### src/rtl/bus_initiator_pkg.sv
// Shared definitions for the stb/we/ack peripheral bus: data width, initiator
// state encoding, the master-side control signal set and a timer sizing helper.
package bus_initiator_pkg;

    localparam int BUS_DW = 32;

    typedef enum logic [1:0] {
        ST_IDLE = 2'd0,
        ST_BUS  = 2'd1,
        ST_RSP  = 2'd2
    } bus_state_e;

    typedef struct packed {
        logic stb;
        logic we;
    } bus_ctl_t;

    // Timer bits needed to count 0..t; at least one bit so t == 0 still elaborates.
    function automatic int tmr_width(input int t);
        return (t < 1) ? 1 : $clog2(t + 1);
    endfunction

endpackage

### src/rtl/bus_timeout.sv
// Load/enable counter that raises o_expire on the last permitted cycle.
// TIMEOUT == 0 disables expiry entirely.
module bus_timeout
    import bus_initiator_pkg::*;
#(
    parameter int TIMEOUT = 16,
    parameter int TW      = tmr_width(TIMEOUT)
) (
    input  logic i_clk,
    input  logic i_rst_n,
    input  logic i_load,
    input  logic i_en,
    output logic o_expire
);

    localparam logic [TW-1:0] LAST = (TIMEOUT == 0) ? '0 : TW'(TIMEOUT - 1);

    logic [TW-1:0] cnt_q, cnt_d;

    assign o_expire = (TIMEOUT != 0) && (cnt_q == LAST);

    // Counting stops at LAST, so the counter never wraps.
    always_comb begin
        cnt_d = cnt_q;
        if (i_load)
            cnt_d = '0;
        else if (i_en && !o_expire && (TIMEOUT != 0))
            cnt_d = cnt_q + 1'b1;
    end

    always_ff @(posedge i_clk or negedge i_rst_n) begin
        if (!i_rst_n) cnt_q <= '0;
        else          cnt_q <= cnt_d;
    end

endmodule

### src/rtl/bus_initiator.sv
// Single-outstanding stb/we/ack bus master: accept one command, strobe the bus
// until ack or timeout, then hold the response until it is consumed.
module bus_initiator
    import bus_initiator_pkg::*;
#(
    parameter int AW      = 8,
    parameter int TIMEOUT = 16
) (
    input  logic              i_clk,
    input  logic              i_rst_n,
    input  logic              i_cmd_valid,
    output logic              o_cmd_ready,
    input  logic              i_cmd_we,
    input  logic [AW-1:0]     i_cmd_adr,
    input  logic [BUS_DW-1:0] i_cmd_dat,
    output logic              o_rsp_valid,
    input  logic              i_rsp_ready,
    output logic [BUS_DW-1:0] o_rsp_dat,
    output logic              o_rsp_err,
    output logic              o_stb,
    output logic              o_we,
    output logic [AW-1:0]     o_adr,
    output logic [BUS_DW-1:0] o_dat_w,
    input  logic [BUS_DW-1:0] i_dat_r,
    input  logic              i_ack
);

    bus_state_e        state_q, state_d;
    logic              we_q, we_d;
    logic [AW-1:0]     adr_q, adr_d;
    logic [BUS_DW-1:0] wdat_q, wdat_d;
    logic [BUS_DW-1:0] rdat_q, rdat_d;
    logic              err_q, err_d;
    logic              tmr_load, tmr_en, tmr_expire;
    bus_ctl_t          ctl;

    bus_timeout #(.TIMEOUT(TIMEOUT)) u_timeout (
        .i_clk    (i_clk),
        .i_rst_n  (i_rst_n),
        .i_load   (tmr_load),
        .i_en     (tmr_en),
        .o_expire (tmr_expire)
    );

    // Every output comes from state or a register; i_ack only steers next state.
    assign ctl         = '{stb: (state_q == ST_BUS), we: we_q};
    assign o_stb       = ctl.stb;
    assign o_we        = ctl.we;
    assign o_adr       = adr_q;
    assign o_dat_w     = wdat_q;
    assign o_cmd_ready = (state_q == ST_IDLE);
    assign o_rsp_valid = (state_q == ST_RSP);
    assign o_rsp_dat   = rdat_q;
    assign o_rsp_err   = err_q;

    always_comb begin
        state_d  = state_q;
        we_d     = we_q;
        adr_d    = adr_q;
        wdat_d   = wdat_q;
        rdat_d   = rdat_q;
        err_d    = err_q;
        tmr_load = 1'b0;
        tmr_en   = 1'b0;
        unique case (state_q)
            ST_IDLE: begin
                if (i_cmd_valid) begin
                    we_d     = i_cmd_we;
                    adr_d    = i_cmd_adr;
                    wdat_d   = i_cmd_dat;
                    tmr_load = 1'b1;
                    state_d  = ST_BUS;
                end
            end
            ST_BUS: begin
                // Ack is checked first so it wins in the timeout cycle.
                if (i_ack) begin
                    rdat_d  = we_q ? '0 : i_dat_r;
                    err_d   = 1'b0;
                    state_d = ST_RSP;
                end else if (tmr_expire) begin
                    rdat_d  = '0;
                    err_d   = 1'b1;
                    state_d = ST_RSP;
                end else begin
                    tmr_en  = 1'b1;
                end
            end
            ST_RSP: begin
                if (i_rsp_ready) state_d = ST_IDLE;
            end
            default: state_d = ST_IDLE;
        endcase
    end

    always_ff @(posedge i_clk or negedge i_rst_n) begin
        if (!i_rst_n) begin
            state_q <= ST_IDLE;
            we_q    <= 1'b0;
            adr_q   <= '0;
            wdat_q  <= '0;
            rdat_q  <= '0;
            err_q   <= 1'b0;
        end else begin
            state_q <= state_d;
            we_q    <= we_d;
            adr_q   <= adr_d;
            wdat_q  <= wdat_d;
            rdat_q  <= rdat_d;
            err_q   <= err_d;
        end
    end

endmodule
### config.mk
export PLATFORM = ihp-sg13g2
export DESIGN_NAME = bus_initiator
export DESIGN_NICKNAME = d
export VERILOG_FILES = /design/src/rtl/bus_initiator_pkg.sv /design/src/rtl/bus_timeout.sv /design/src/rtl/bus_initiator.sv
export SDC_FILE = /design/constraint.sdc
export NUM_CORES = 1
export LEC_CHECK = 0
export ABC_CLOCK_PERIOD_IN_PS = 1200
export BUFFER_PORTS_ARGS = -buffer_cell sg13g2_buf_2
export CAP_MARGIN = 20
export CORE_UTILIZATION = 49
export CTS_CLUSTER_DIAMETER = 150
export DETAILED_ROUTE_END_ITERATION = 10
export PLACE_DENSITY = 0.92
export SLEW_MARGIN = 20
export SYNTH_ARGS = -nofsm -noshare
export SYNTH_HDL_FRONTEND = slang
export SYNTH_SLANG_ARGS = --single-unit
### constraint.sdc
create_clock -name i_clk -period 1.2 [get_ports i_clk]
set_input_delay 0 -clock i_clk [delete_from_list [all_inputs] [get_ports i_clk]]
set_output_delay 0 -clock i_clk [all_outputs]
set_load 0.02 [all_outputs]
; Yosys cells after proc, flatten, opt, wreduce, memory -nomap -nowiden
; Cells that the tools add are included.
[totals]
elab_cells = 39
mem_bits_rw = 0
latch_bits = 0
mem_count = 0
output_inout_bits = 77
register_bits = 81
input_bits = 78
romBits = 0
[op_classes]
shifts = 0
mul = 0
div = 0
eq_ne = 6
bitwise = 0
muxes = 17
magnitude_cmp = 0
n_reduce_logical = 8
addsub = 1
[ops]
columns = cell, count
row1 = 2-to-1 mux 32 bit, 3
row2 = 2-to-1 mux 5 bit, 2
row3 = 2-to-1 mux 2 bit, 4
row4 = 2-to-1 mux 1 bit, 7
row5 = case mux 2 bit (3 select lines), 1
row6 = "adder 5 x 1 -> 5 bit, second input constant", 1
row7 = "== test 5 x 4 -> 1 bit, second input constant", 1
row8 = AND reduction 2 bit, 2
row9 = nonzero test 2 bit, 2
row10 = "!= test 3 x 1 -> 1 bit, second input constant", 1
row11 = AND reduction 3 bit, 1
row12 = "== test 2 x 1 -> 1 bit, second input constant", 1
row13 = "== test 2 bit, second input constant", 1
row14 = logical NOT 2 bit, 1
row15 = "!= test 2 x 1 -> 1 bit, second input constant", 1
row16 = "!= test 2 bit, second input constant", 1
row17 = logical AND 1 bit, 1
row18 = logical NOT 1 bit, 1

; Logic depth before layout (Yosys ltp)
; Gate-level depths: netlist of run 1.
[logic_depth]
word_depth = 7
depth_mapped = 6

; Hierarchy
; From an unflattened synthesis of run 1, not the netlist that was laid out.
[unflattened]
hier_cells = 233
hier_area_um2 = 6167.1
[modules_own_cells]
columns = module, area_each_um2, seq_area_each_um2, cells_per_inst, n_inst
row1 = bus_initiator, 5726.2, 3723.1, 207, 1
row2 = bus_timeout, 440.9, 244.9, 26, 1

; Least setup slack after synthesis of run 1
; OpenSTA, ideal clock, no wires.
[synth_timing]
path_type = reg-to-reg
from = register u_timeout.cnt_q[0]
to = register rdat_q[10] (netlist: o_rsp_dat[10])
slack_ps = 249
arrival_time_ps = 829
path_stages_with_launch = 5
path_buffers = 1
setup_ps = 122
cell_sequence = dfrbpq_1 nand3_1 nor3_2 buf_8 o21ai_1
[synth_via]
elab_chain_cells = 3
[synth_rtl]
columns = item, line_no
row1 = "start, declared", bus_timeout.sv:18  ; logic [TW-1:0] cnt_q, cnt_d;
row2 = "start signal, assigned", bus_timeout.sv:33  ; else cnt_q <= cnt_d;
row3 = == test 5 x 4 -> 1 bit, bus_timeout.sv:20  ; assign o_expire = (TIMEOUT != 0) && (cnt_q == LAST);
row4 = nonzero test 2 bit (no source line), n/a
row5 = AND reduction 2 bit (no source line), n/a
row6 = "end signal, assigned", bus_initiator.sv:109  ; rdat_q <= rdat_d;
row7 = "end, declared", bus_initiator.sv:32  ; logic [BUS_DW-1:0] rdat_q, rdat_d;
; No other way between the ends.
; A chain may end at the register's enable or synchronous reset.

; Final worst setup path of run 1
[layout_timing]
from = register state_q[1]
to = register adr_q[4] (netlist: o_adr[4])
[layout_via]
elab_chain_cells = 2
[layout_rtl]
columns = item, line_no
row1 = "start, declared", bus_initiator.sv:28  ; bus_state_e state_q, state_d;
row2 = "start signal, assigned", bus_initiator.sv:105  ; state_q <= state_d;
row3 = logical NOT 2 bit, bus_initiator.sv:65  ; unique case (state_q)
row4 = AND reduction 2 bit (no source line), n/a
row5 = "end signal, assigned", bus_initiator.sv:107  ; adr_q <= adr_d;
row6 = "end, declared", bus_initiator.sv:30  ; logic [AW-1:0] adr_q, adr_d;
; No other way between the ends.

==> flow_summary.json, run 1 <==
{
  "outcome": "finished with violations",
  "violations": "max-fanout violations",
  "leakagePower_nw": 271,
  "ys_types": 26,
  "ir_worst_vdd_mv": 23.6,
  "io_buffers": 154,
  "endpoint": "o_adr[4]",
  "tap-cell-count": 0,
  "cp_cell_sequence": "or2_1 > inv_2 > nand2_2 > buf_8 > buf_1 > mux2_1",
  "drive_gt1_share_pct": 33.3,
  "cts.sinks": 81,
  "htreeDepth": 4,
  "drt_iter0_markers": 222,
  "setup_ws_ps": 75.7,
  "cts_max_path_buffers": 2,
  "use_metal2_pct": 31.1,
  "dieArea_mm2": 0.0217,
  "fp-row-count": 29,
  "metal3_usage_pct": 13.2,
  "antennaDiodeCount": 0,
  "grt_pass1_vias": 3360,
  "n_fill_cell": 430,
  "yosysWarnings": 1,
  "power.density_mw_per_mm2": 1130,
  "use_metal4_pct": 0.873,
  "die_w_um": 147,
  "drc_errors": 0,
  "core_area_mm2": 0.0123,
  "antenna_found_initial": 0,
  "drt_wl_total_mm": 17.2,
  "syn2layout_area_growth_pct": 54.8,
  "grt_use_total_pct": 10.7,
  "initial_utilization_pct": 50.4,
  "setup_viol": 0,
  "tns_ps": 0,
  "crit_path_max_fanout": 8,
  "reg2reg_depth": 6,
  "startpoint_type": "flip-flop",
  "dr.pass1.iters": 4,
  "fin_skew_ps": 3.73,
  "grt.busiest_layer": "Metal2",
  "rr_startpoint": "state_q[1]",
  "synthCells": 282,
  "hold_viol": 0,
  "grt-ovfl-total": 0,
  "layout.nets": 642,
  "yosysSeqAreaShare_pct": 64.2,
  "cp.depth": 6,
  "crit_type": "reg2reg",
  "drv_fanout": 1,
  "r2r_end": "o_adr[4]",
  "cp_slowest_cell": "dfrbpq_1",
  "die_h_um": 147,
  "slew_headroom_pct": 89.9,
  "path_buf_inv": 3,
  "via_count": 3321,
  "arrival_ps": 1340,
  "cts_tree": "done",
  "worst_pin_slew_ps": 252,
  "ant_nets": 0,
  "ios": 155,
  "syn_area_mm2": 0.00618,
  "place_congestion": 0.549,
  "avgSynthCellArea_um2": 21.9,
  "cts.clk_slew.worst_paths_ps": 30,
  "crit_required_ps": 1410,
  "cts-root-buf": "buf_4",
  "fin_crit_sh_pct": 93.7,
  "wl_per_cell_um": 29.8,
  "cap_violations": 0,
  "endpoint_kind": "flip-flop",
  "slew_violations": 0,
  "period_needed_ps": 1120,
  "hp-class": "in2async",
  "path_delay_family": "buffers and inverters",
  "register_area_mm2": 0.00397,
  "dp_hpwl_mm": 11.3,
  "numCtsBuffers": 17,
  "multiInputGateArea_mm2": 0.00195,
  "ys_ff_latch": 81,
  "power_mw": 10.8,
  "r2r_slack_ps": 80,
  "pre_cts_slack_ps": 82.9,
  "clk_latency_ps": 330,
  "fmax_mhz": 889,
  "viasPerCell": 5.76,
  "grt_max_degree": 17,
  "startpoint": "state_q[1]",
  "grt_pass1_wl_mm": 25.5,
  "rsz0062_at_grt": "no",
  "synth.net_count": 360,
  "cp_slowest_stage_delay_ps": 230
}
-- worst min-delay path by stage --
stage / to / startpoint / cells past startpoint / slack (ps)
global route: o_rsp_dat[30] / i_rst_n / 2 / 100
CTS: u_timeout.cnt_q[4] / i_rst_n / 2 / 90
floorplan: u_timeout.cnt_q[0] / i_cmd_valid / 1 / 80
finish: u_timeout.cnt_q[3] / i_rst_n / 2 / 100
global placement: o_rsp_dat[13] / i_dat_r[13] / 3 / 160
detailed placement: o_rsp_dat[10] / i_dat_r[10] / 3 / 170
-- worst reg2reg max path, stage by stage, from the launching register on --
cell and delay (ps):
dfrbpq_1 230, or2_1 140, inv_2 80, nand2_2 70, buf_8 90, buf_1 190
mux2_1 210
-- power by group --
| group | internal [mW] | switching [mW] |
|---|---|---|
| sequential | 5.18 | 0.433 |
| clock | 1.04 | 0.726 |
| combinational | 1.63 | 1.79 |
-- placed cells by master, fill, tap and decap left out, drive strengths merged --
master / netlist / layout
o21ai: 36 / 36
dlygate4sd3: 0 / 76
nor3: 3 / 3
a221oi: 5 / 5
and3: 1 / 1
dfrbpq: 81 / 81
nand2b: 3 / 3
nand4: 1 / 1
mux2: 41 / 41
or2: 4 / 4
nand3b: 2 / 2
inv: 8 / 23
nor2: 2 / 2
nor2b: 3 / 3
nand2: 36 / 36
nand3: 33 / 33
a21oi: 3 / 3
nor4: 2 / 2
buf: 18 / 222
-- area by class of cell --
type                       instances  area share, %
clock buffer                      17           4.10
timing repair buffer             281           32.6
inverter                           8          0.531
multi-input combinational        175           20.4
sequential                        81           41.5
clock inverter                    15          0.853
-- state kept, by name (all words and copies together) (netlist names) --
signal,count
o_dat_w,32
o_rsp_dat,32
o_adr,8
u_timeout.cnt_q,5
state_q,2
o_rsp_err,1
o_we,1
-- routing by layer --
layer	routed length, um	up-vias
Metal2	10200	1556
Metal4	764	0
Metal5	0	-
Metal3	6240	134
Metal1	-	1631
-- cell families (layout without fill, tap and decap cells) --
logic type / Yosys count / count (layout) / share of synthesized area [%]
and+or+nand+nor: 90 / 90 / 12.7
DFF: 81 / 81 / 64.2
AOI/OAI and AO/OA: 44 / 44 / 6.90
muxes: 41 / 41 / 12.0
buffers and inverters: 26 / 321 / 4.17
-- cell usage after synthesis (all sizes together) --
cell / n / share of area, %
a21oi: 3 / 0.44
a221oi: 5 / 1.2
and3: 1 / 0.21
buf: 18 / 3.4
dfrbpq: 81 / 64
inv: 8 / 0.73
mux2: 41 / 12
nand2: 36 / 4.3
nand2b: 3 / 0.53
nand3: 33 / 4.8
nand3b: 2 / 0.41
nand4: 1 / 0.18
nor2: 2 / 0.23
nor2b: 3 / 0.44
nor3: 3 / 0.56
nor4: 2 / 0.35
o21ai: 36 / 5.3
or2: 4 / 0.65
-- repair_timing --
action | in CTS | in global routing
hold buffers | 76 | 0
setup endpoints to repair | 1 | 12
endpoints found under the hold margin | 80 | 0
gates resized for setup | 1 | 2
setup buffers | 0 | 5
pin swaps | 0 | 1
-- per-stage QoR --
stage               instances  instance area (um^2)  hold WS, ps  util, %
detailed placement        464                  7790          167     63.6
finish                    577                  9570          101     78.0
floorplan                 282                  6180         81.3        -
global route              577                  9570         97.3     78.0
global placement          463                  7790          164     63.5
CTS                       572                  9510         89.7     77.6
No activity file was read; power rests on OpenSTA's default activity.
==> run 2, diff against run 1 <==
--- a/config.mk
+++ b/config.mk
@@ -15,4 +15,5 @@
 export SLEW_MARGIN = 20
 export SYNTH_ARGS = -nofsm -noshare
 export SYNTH_HDL_FRONTEND = slang
+export SYNTH_HIERARCHICAL = 1
 export SYNTH_SLANG_ARGS = --single-unit
==> flow_summary.json, run 2 <==
{
  "layout.nets": 586,
  "via_count": 2757,
  "slew_headroom_pct": 90.9,
  "crit_type": "reg2reg",
  "synth-main-ff-cell": "dfrbpq_1",
  "power.density_mw_per_mm2": 1130,
  "dr_wl_metal3_mm": 5.51,
  "startpoint": "u_timeout/cnt_q[3]",
  "setup_viol": 0,
  "crit_required_ps": 1410,
  "worst_pin_slew_ps": 228,
  "yosysSeqAreaShare_pct": 64.3,
  "antennaDiodeCount": 0,
  "place_congestion": 0.573,
  "synth_common_cells": "dfrbpq_1, mux2_1, and2_1",
  "rsz0062_at_grt": "yes",
  "p_clk_share_pct": 16.5,
  "hold_depth": 3,
  "grt_pass1_vias": 2899,
  "hp-start": "i_ack",
  "startpoint_type": "flip-flop",
  "io_buffers": 154,
  "highest_layer": "Metal4",
  "dp_hpwl_mm": 10.4,
  "die_h_um": 147,
  "hp-class": "in2reg",
  "grt-ovfl-total": 0,
  "cts-root-buf": "buf_4",
  "outcome": "finished with violations",
  "endpoint_kind": "flip-flop",
  "fmax_mhz": 867,
  "violations": "max-fanout violations",
  "core_area_mm2": 0.0123,
  "crit_path_max_fanout": 8,
  "period_needed_ps": 1150,
  "fin_skew_ps": 3.14,
  "ios": 155,
  "cts.sinks": 81,
  "fp-row-count": 29,
  "switching_share_pct": 25.0,
  "utilization_pct": 76.6,
  "r2r_end": "o_rsp_dat[29]",
  "final_common_cell": "buf_2",
  "cts_max_path_buffers": 2,
  "reg2reg_depth": 7,
  "p_seq_share_pct": 52.6,
  "post_dp_cell_area_mm2": 0.00765,
  "dr.pass1.iters": 5,
  "ys_ff_latch": 81,
  "ys_types": 22,
  "r2r_slack_ps": 50,
  "drive_gt1_share_pct": 37.0,
  "die_w_um": 147,
  "final_cell_mix": "buf_2, dfrbpq_1, dlygate4sd3_1",
  "synth.net_count": 311,
  "slew_violations": 0,
  "fin_area_mm2": 0.00939,
  "tns_ps": 0,
  "ant_nets": 0,
  "arrival_ps": 1360,
  "clk_latency_ps": 330,
  "placed_cells": 412,
  "ir_worst_vdd_mv": 23.5,
  "comb_power_share_pct": 30.9,
  "yosysWarnings": 4,
  "fin_crit_sh_pct": 96.1,
  "htreeDepth": 4,
  "grt_pass1_wl_mm": 22.6,
  "cts.clk_slew.worst_paths_ps": 40,
  "antenna_found_initial": 0,
  "synthCells": 233,
  "drt_wl_total_mm": 15.1,
  "holdPathEnd": "o_rsp_err",
  "yosysMostFrequentCell": "dfrbpq_1",
  "avgSynthCellArea_um2": 26.5,
  "viasPerCell": 5.29,
  "drc_errors": 0,
  "synthTopCellsByArea": "dfrbpq_1, mux2_1, and2_1",
  "initial_utilization_pct": 50.3,
  "syn_area_mm2": 0.00617,
  "wl_per_cell_um": 28.9,
  "fin_cells": 521,
  "power_switching_mw": 2.65,
  "drv_fanout": 1,
  "metal2_length_mm": 9.14,
  "leakagePower_nw": 282,
  "drt_iter0_markers": 190,
  "cts_tree": "done",
  "dieArea_mm2": 0.0217,
  "grt_use_total_pct": 9.51,
  "grt_max_degree": 17,
  "synth_largest_area_cell": "dfrbpq_1",
  "cts_setup_buffers": 0,
  "tap-cell-count": 0,
  "internal-power_mw": 7.94,
  "rr_startpoint": "u_timeout/cnt_q[3]",
  "route.metal4.wl_um": 412,
  "hold_viol": 0,
  "numCtsBuffers": 17,
  "cap_violations": 0,
  "yosys.area.top_type_share_pct": 64.3,
  "n_fill_cell": 427,
  "syn2layout_area_growth_pct": 52.3
}
run 2: changes by cell type after synthesis, moves of 3 or more:
cell / delta
inv_1: -3
buf_16: +3
buf_1: -6
nand2_1: -34
nor2b_2: +3
mux2_1: +29
o21ai_1: -33
mux2_2: +3
and2_1: +35
a221oi_1: -5
nand3_1: -31
run 2: worst max path at each step:
stage / to / depth (start not counted) / slack, ps
after global placement: o_rsp_dat[29] / 7 / 90
after CTS: u_timeout/cnt_q[3] / 7 / 10
after detailed placement: u_timeout/cnt_q[3] / 7 / 40
final: o_rsp_dat[29] / 7 / 50
after floorplan: u_timeout/cnt_q[3] / 7 / 120
after global routing: o_rsp_dat[29] / 7 / -10
run 2: per-layer routing:
| metal | vias to the layer above | global-route usage [%] |
|---|---|---|
| Metal1 | 1427 | - |
| Metal2 | 1272 | 27.1 |
| Metal3 | 58 | 12.3 |
| Metal4 | 0 | 0.575 |
| Metal5 | - | 0 |
run 2: critical path, cell delays in order (launching register included):
cell      delay [ps]
dfrbpq_1         220
nand3b_1         130
nor3_2           110
nor2_1            80
nor2b_2           60
buf_2            120
buf_4            140
mux2_1           170
run 2: kinds of logic (layout without fill, tap and decap cells):
family                 after synthesis  after routing  share of synthesized area [%]
AOI/OAI and AO/OA                    8              8                           1.18
buffers and inverters               16            304                           4.47
DFF                                 81             81                           64.3
muxes                               73             73                           21.6
and+or+nand+nor                     55             55                           8.44
run 2: through the flow:
step / hold WS (ps) / setup WS (ps) / total power, mW
2_1_floorplan: 72.1 / 117 / 7.49
3_5_place_dp: 171 / 41.0 / 8.68
5_1_grt: 214 / -14.3 / 11.1
6_report: 224 / 46.9 / 10.6
3_3_place_gp: 161 / 89.3 / 8.58
4_1_cts: 212 / 10.2 / 10.6
run 2: cell type report:
cell class | count | area, um^2 | share of cell area (%)
clock buffer | 17 | 392 | 4.17
clock inverter | 15 | 81.6 | 0.870
multi-input combinational | 136 | 1930 | 20.6
inverter | 4 | 21.8 | 0.232
sequential | 81 | 3970 | 42.3
timing repair buffer | 268 | 2990 | 31.9
run 2: power groups by stage:
stage	Sequential (mW)	Clock (mW)	Combinational, mW
after floorplan	6.09	0	1.41
after global placement	5.56	0	3.02
after detailed placement	5.59	0	3.09
after CTS	5.56	1.78	3.24
after global routing	5.66	1.90	3.49
final	5.57	1.75	3.27
run 2: timing repair:
item | CTS | global route
gates resized for setup | 0 | 2
hold buffers | 77 | 0
endpoints found under the setup margin | 0 | 30
hold endpoints to repair | 77 | 0
==> run 3, diff against run 2 <==
==> constraint.sdc (replaced) <==
create_clock -name i_clk -period 1.2 [get_ports i_clk]
set_input_delay 0 -clock i_clk [delete_from_list [all_inputs] [get_ports i_clk]]
set_output_delay 0 -clock i_clk [all_outputs]
set_load 0.1 [all_outputs]
==> flow_summary.json, run 3 (synthesis results as in run 2) <==
{
  "drt_wl_total_mm": 16.2,
  "dp_hpwl_mm": 10.6,
  "fp-row-count": 29,
  "ir_worst_vdd_mv": 12.8,
  "grt_max_degree": 17,
  "ant_nets": 0,
  "htreeDepth": 4,
  "hold_depth": 4,
  "fmax_mhz": 890,
  "drc_errors": 0,
  "drt_iter0_markers": 220,
  "route.metal4.wl_um": 697,
  "cts.clk_slew.worst_paths_ps": 30,
  "final_cell_mix": "buf_2, dfrbpq_1, dlygate4sd3_1",
  "power_mw": 13.9,
  "io_buffers": 154,
  "startpoint": "u_timeout/cnt_q[4]",
  "highest_layer": "Metal5",
  "reg2reg_depth": 7,
  "ios": 155,
  "wl_per_cell_um": 31.1,
  "drive_gt1_share_pct": 37.6,
  "place_congestion": 0.554,
  "metal2_length_mm": 9.75,
  "crit_required_ps": 1400,
  "fin_skew_ps": 4.88,
  "rr_startpoint": "u_timeout/cnt_q[4]",
  "arrival_ps": 1330,
  "r2r_end": "o_rsp_dat[10]",
  "post_dp_cell_area_mm2": 0.00767,
  "endpoint": "o_rsp_dat[10]",
  "fin_cells": 521,
  "clk_latency_ps": 330,
  "r2r_slack_ps": 80,
  "syn2layout_area_growth_pct": 52.9,
  "crit_path_max_fanout": 8,
  "slew_headroom_pct": 90.5,
  "outcome": "finished with violations",
  "violations": "max-fanout violations",
  "grt_pass1_vias": 3027,
  "rsz0062_at_grt": "no",
  "via_count": 2890,
  "viasPerCell": 5.55,
  "dr.pass1.iters": 4,
  "numCtsBuffers": 17,
  "hp-class": "in2reg",
  "die_w_um": 147,
  "setup_viol": 0,
  "slew_violations": 0,
  "startpoint_type": "flip-flop",
  "dr_wl_metal3_mm": 5.74,
  "core_area_mm2": 0.0123,
  "drv_fanout": 1,
  "cts_max_path_buffers": 2,
  "fin_crit_sh_pct": 93.6,
  "layout.nets": 586,
  "cts-root-buf": "buf_4",
  "antenna_found_initial": 0,
  "cap_violations": 0,
  "grt_use_total_pct": 10.1,
  "final_common_cell": "buf_2",
  "fin_area_mm2": 0.00943,
  "period_needed_ps": 1120,
  "hold_viol": 0,
  "grt-ovfl-total": 0,
  "initial_utilization_pct": 50.3,
  "placed_cells": 410,
  "leakagePower_nw": 285,
  "die_h_um": 147,
  "antennaDiodeCount": 0,
  "worst_pin_slew_ps": 237,
  "cts_tree": "done",
  "grt_pass1_wl_mm": 23.8,
  "power.density_mw_per_mm2": 1470,
  "utilization_pct": 76.9,
  "dieArea_mm2": 0.0217,
  "tap-cell-count": 0,
  "endpoint_kind": "flip-flop",
  "crit_type": "reg2reg",
  "cts.sinks": 81
}
run 3: how the worst min path moves through the flow:
stage | startpoint | to
after floorplan | i_ack | o_rsp_err
after CTS | i_cmd_valid | o_dat_w[27]
after global routing | i_cmd_valid | o_dat_w[27]
final | i_cmd_valid | o_dat_w[27]
after detailed placement | i_ack | o_rsp_err
after global placement | i_ack | o_rsp_err
run 3: critical path, cell delays in order, from the launching register on:
cell and delay [ps]:
dfrbpq_1 190, nand3b_1 150, nor3_2 140, nor2_2 60
nor2b_2 100, buf_8 110, buf_8 80, mux2_1 170
run 3: area by class of cell:
| cell class | count | area [um^2] |
|---|---|---|
| sequential | 81 | 3970 |
| timing repair buffer | 268 | 3020 |
| fill | 418 | 2830 |
| multi-input combinational | 136 | 1940 |
| clock buffer | 17 | 392 |
| clock inverter | 15 | 81.6 |
| inverter | 4 | 21.8 |
run 3: what timing repair did:
action | 4_1_cts | 5_1_grt
resized for setup | 0 | 4
hold endpoints to repair | 76 | 0
hold buffers | 76 | 0
setup buffers | 0 | 3
endpoints found under the setup margin | 0 | 26
run 3: metal layers:
layer | vias to the layer above | GRT usage [%]
Metal5 | - | 0
Metal4 | 2 | 0.937
Metal3 | 102 | 13.0
Metal2 | 1362 | 28.7
Metal1 | 1424 | -
run 3: report_power, final:
group	internal, mW	switching, mW
Sequential	5.17	0.440
Combinational	1.79	4.68
Clock	1.04	0.742
Total	8.00	5.86
run 3: through the flow:
step,worst slack [ps],TNS (ps),hold WS (ps)
2_1_floorplan,-66.7,-2060,72.2
3_3_place_gp,95.6,0,153
3_5_place_dp,32.4,0,153
4_1_cts,22.6,0,19.5
5_1_grt,15.9,0,22.0
6_report,76.6,0,24.5
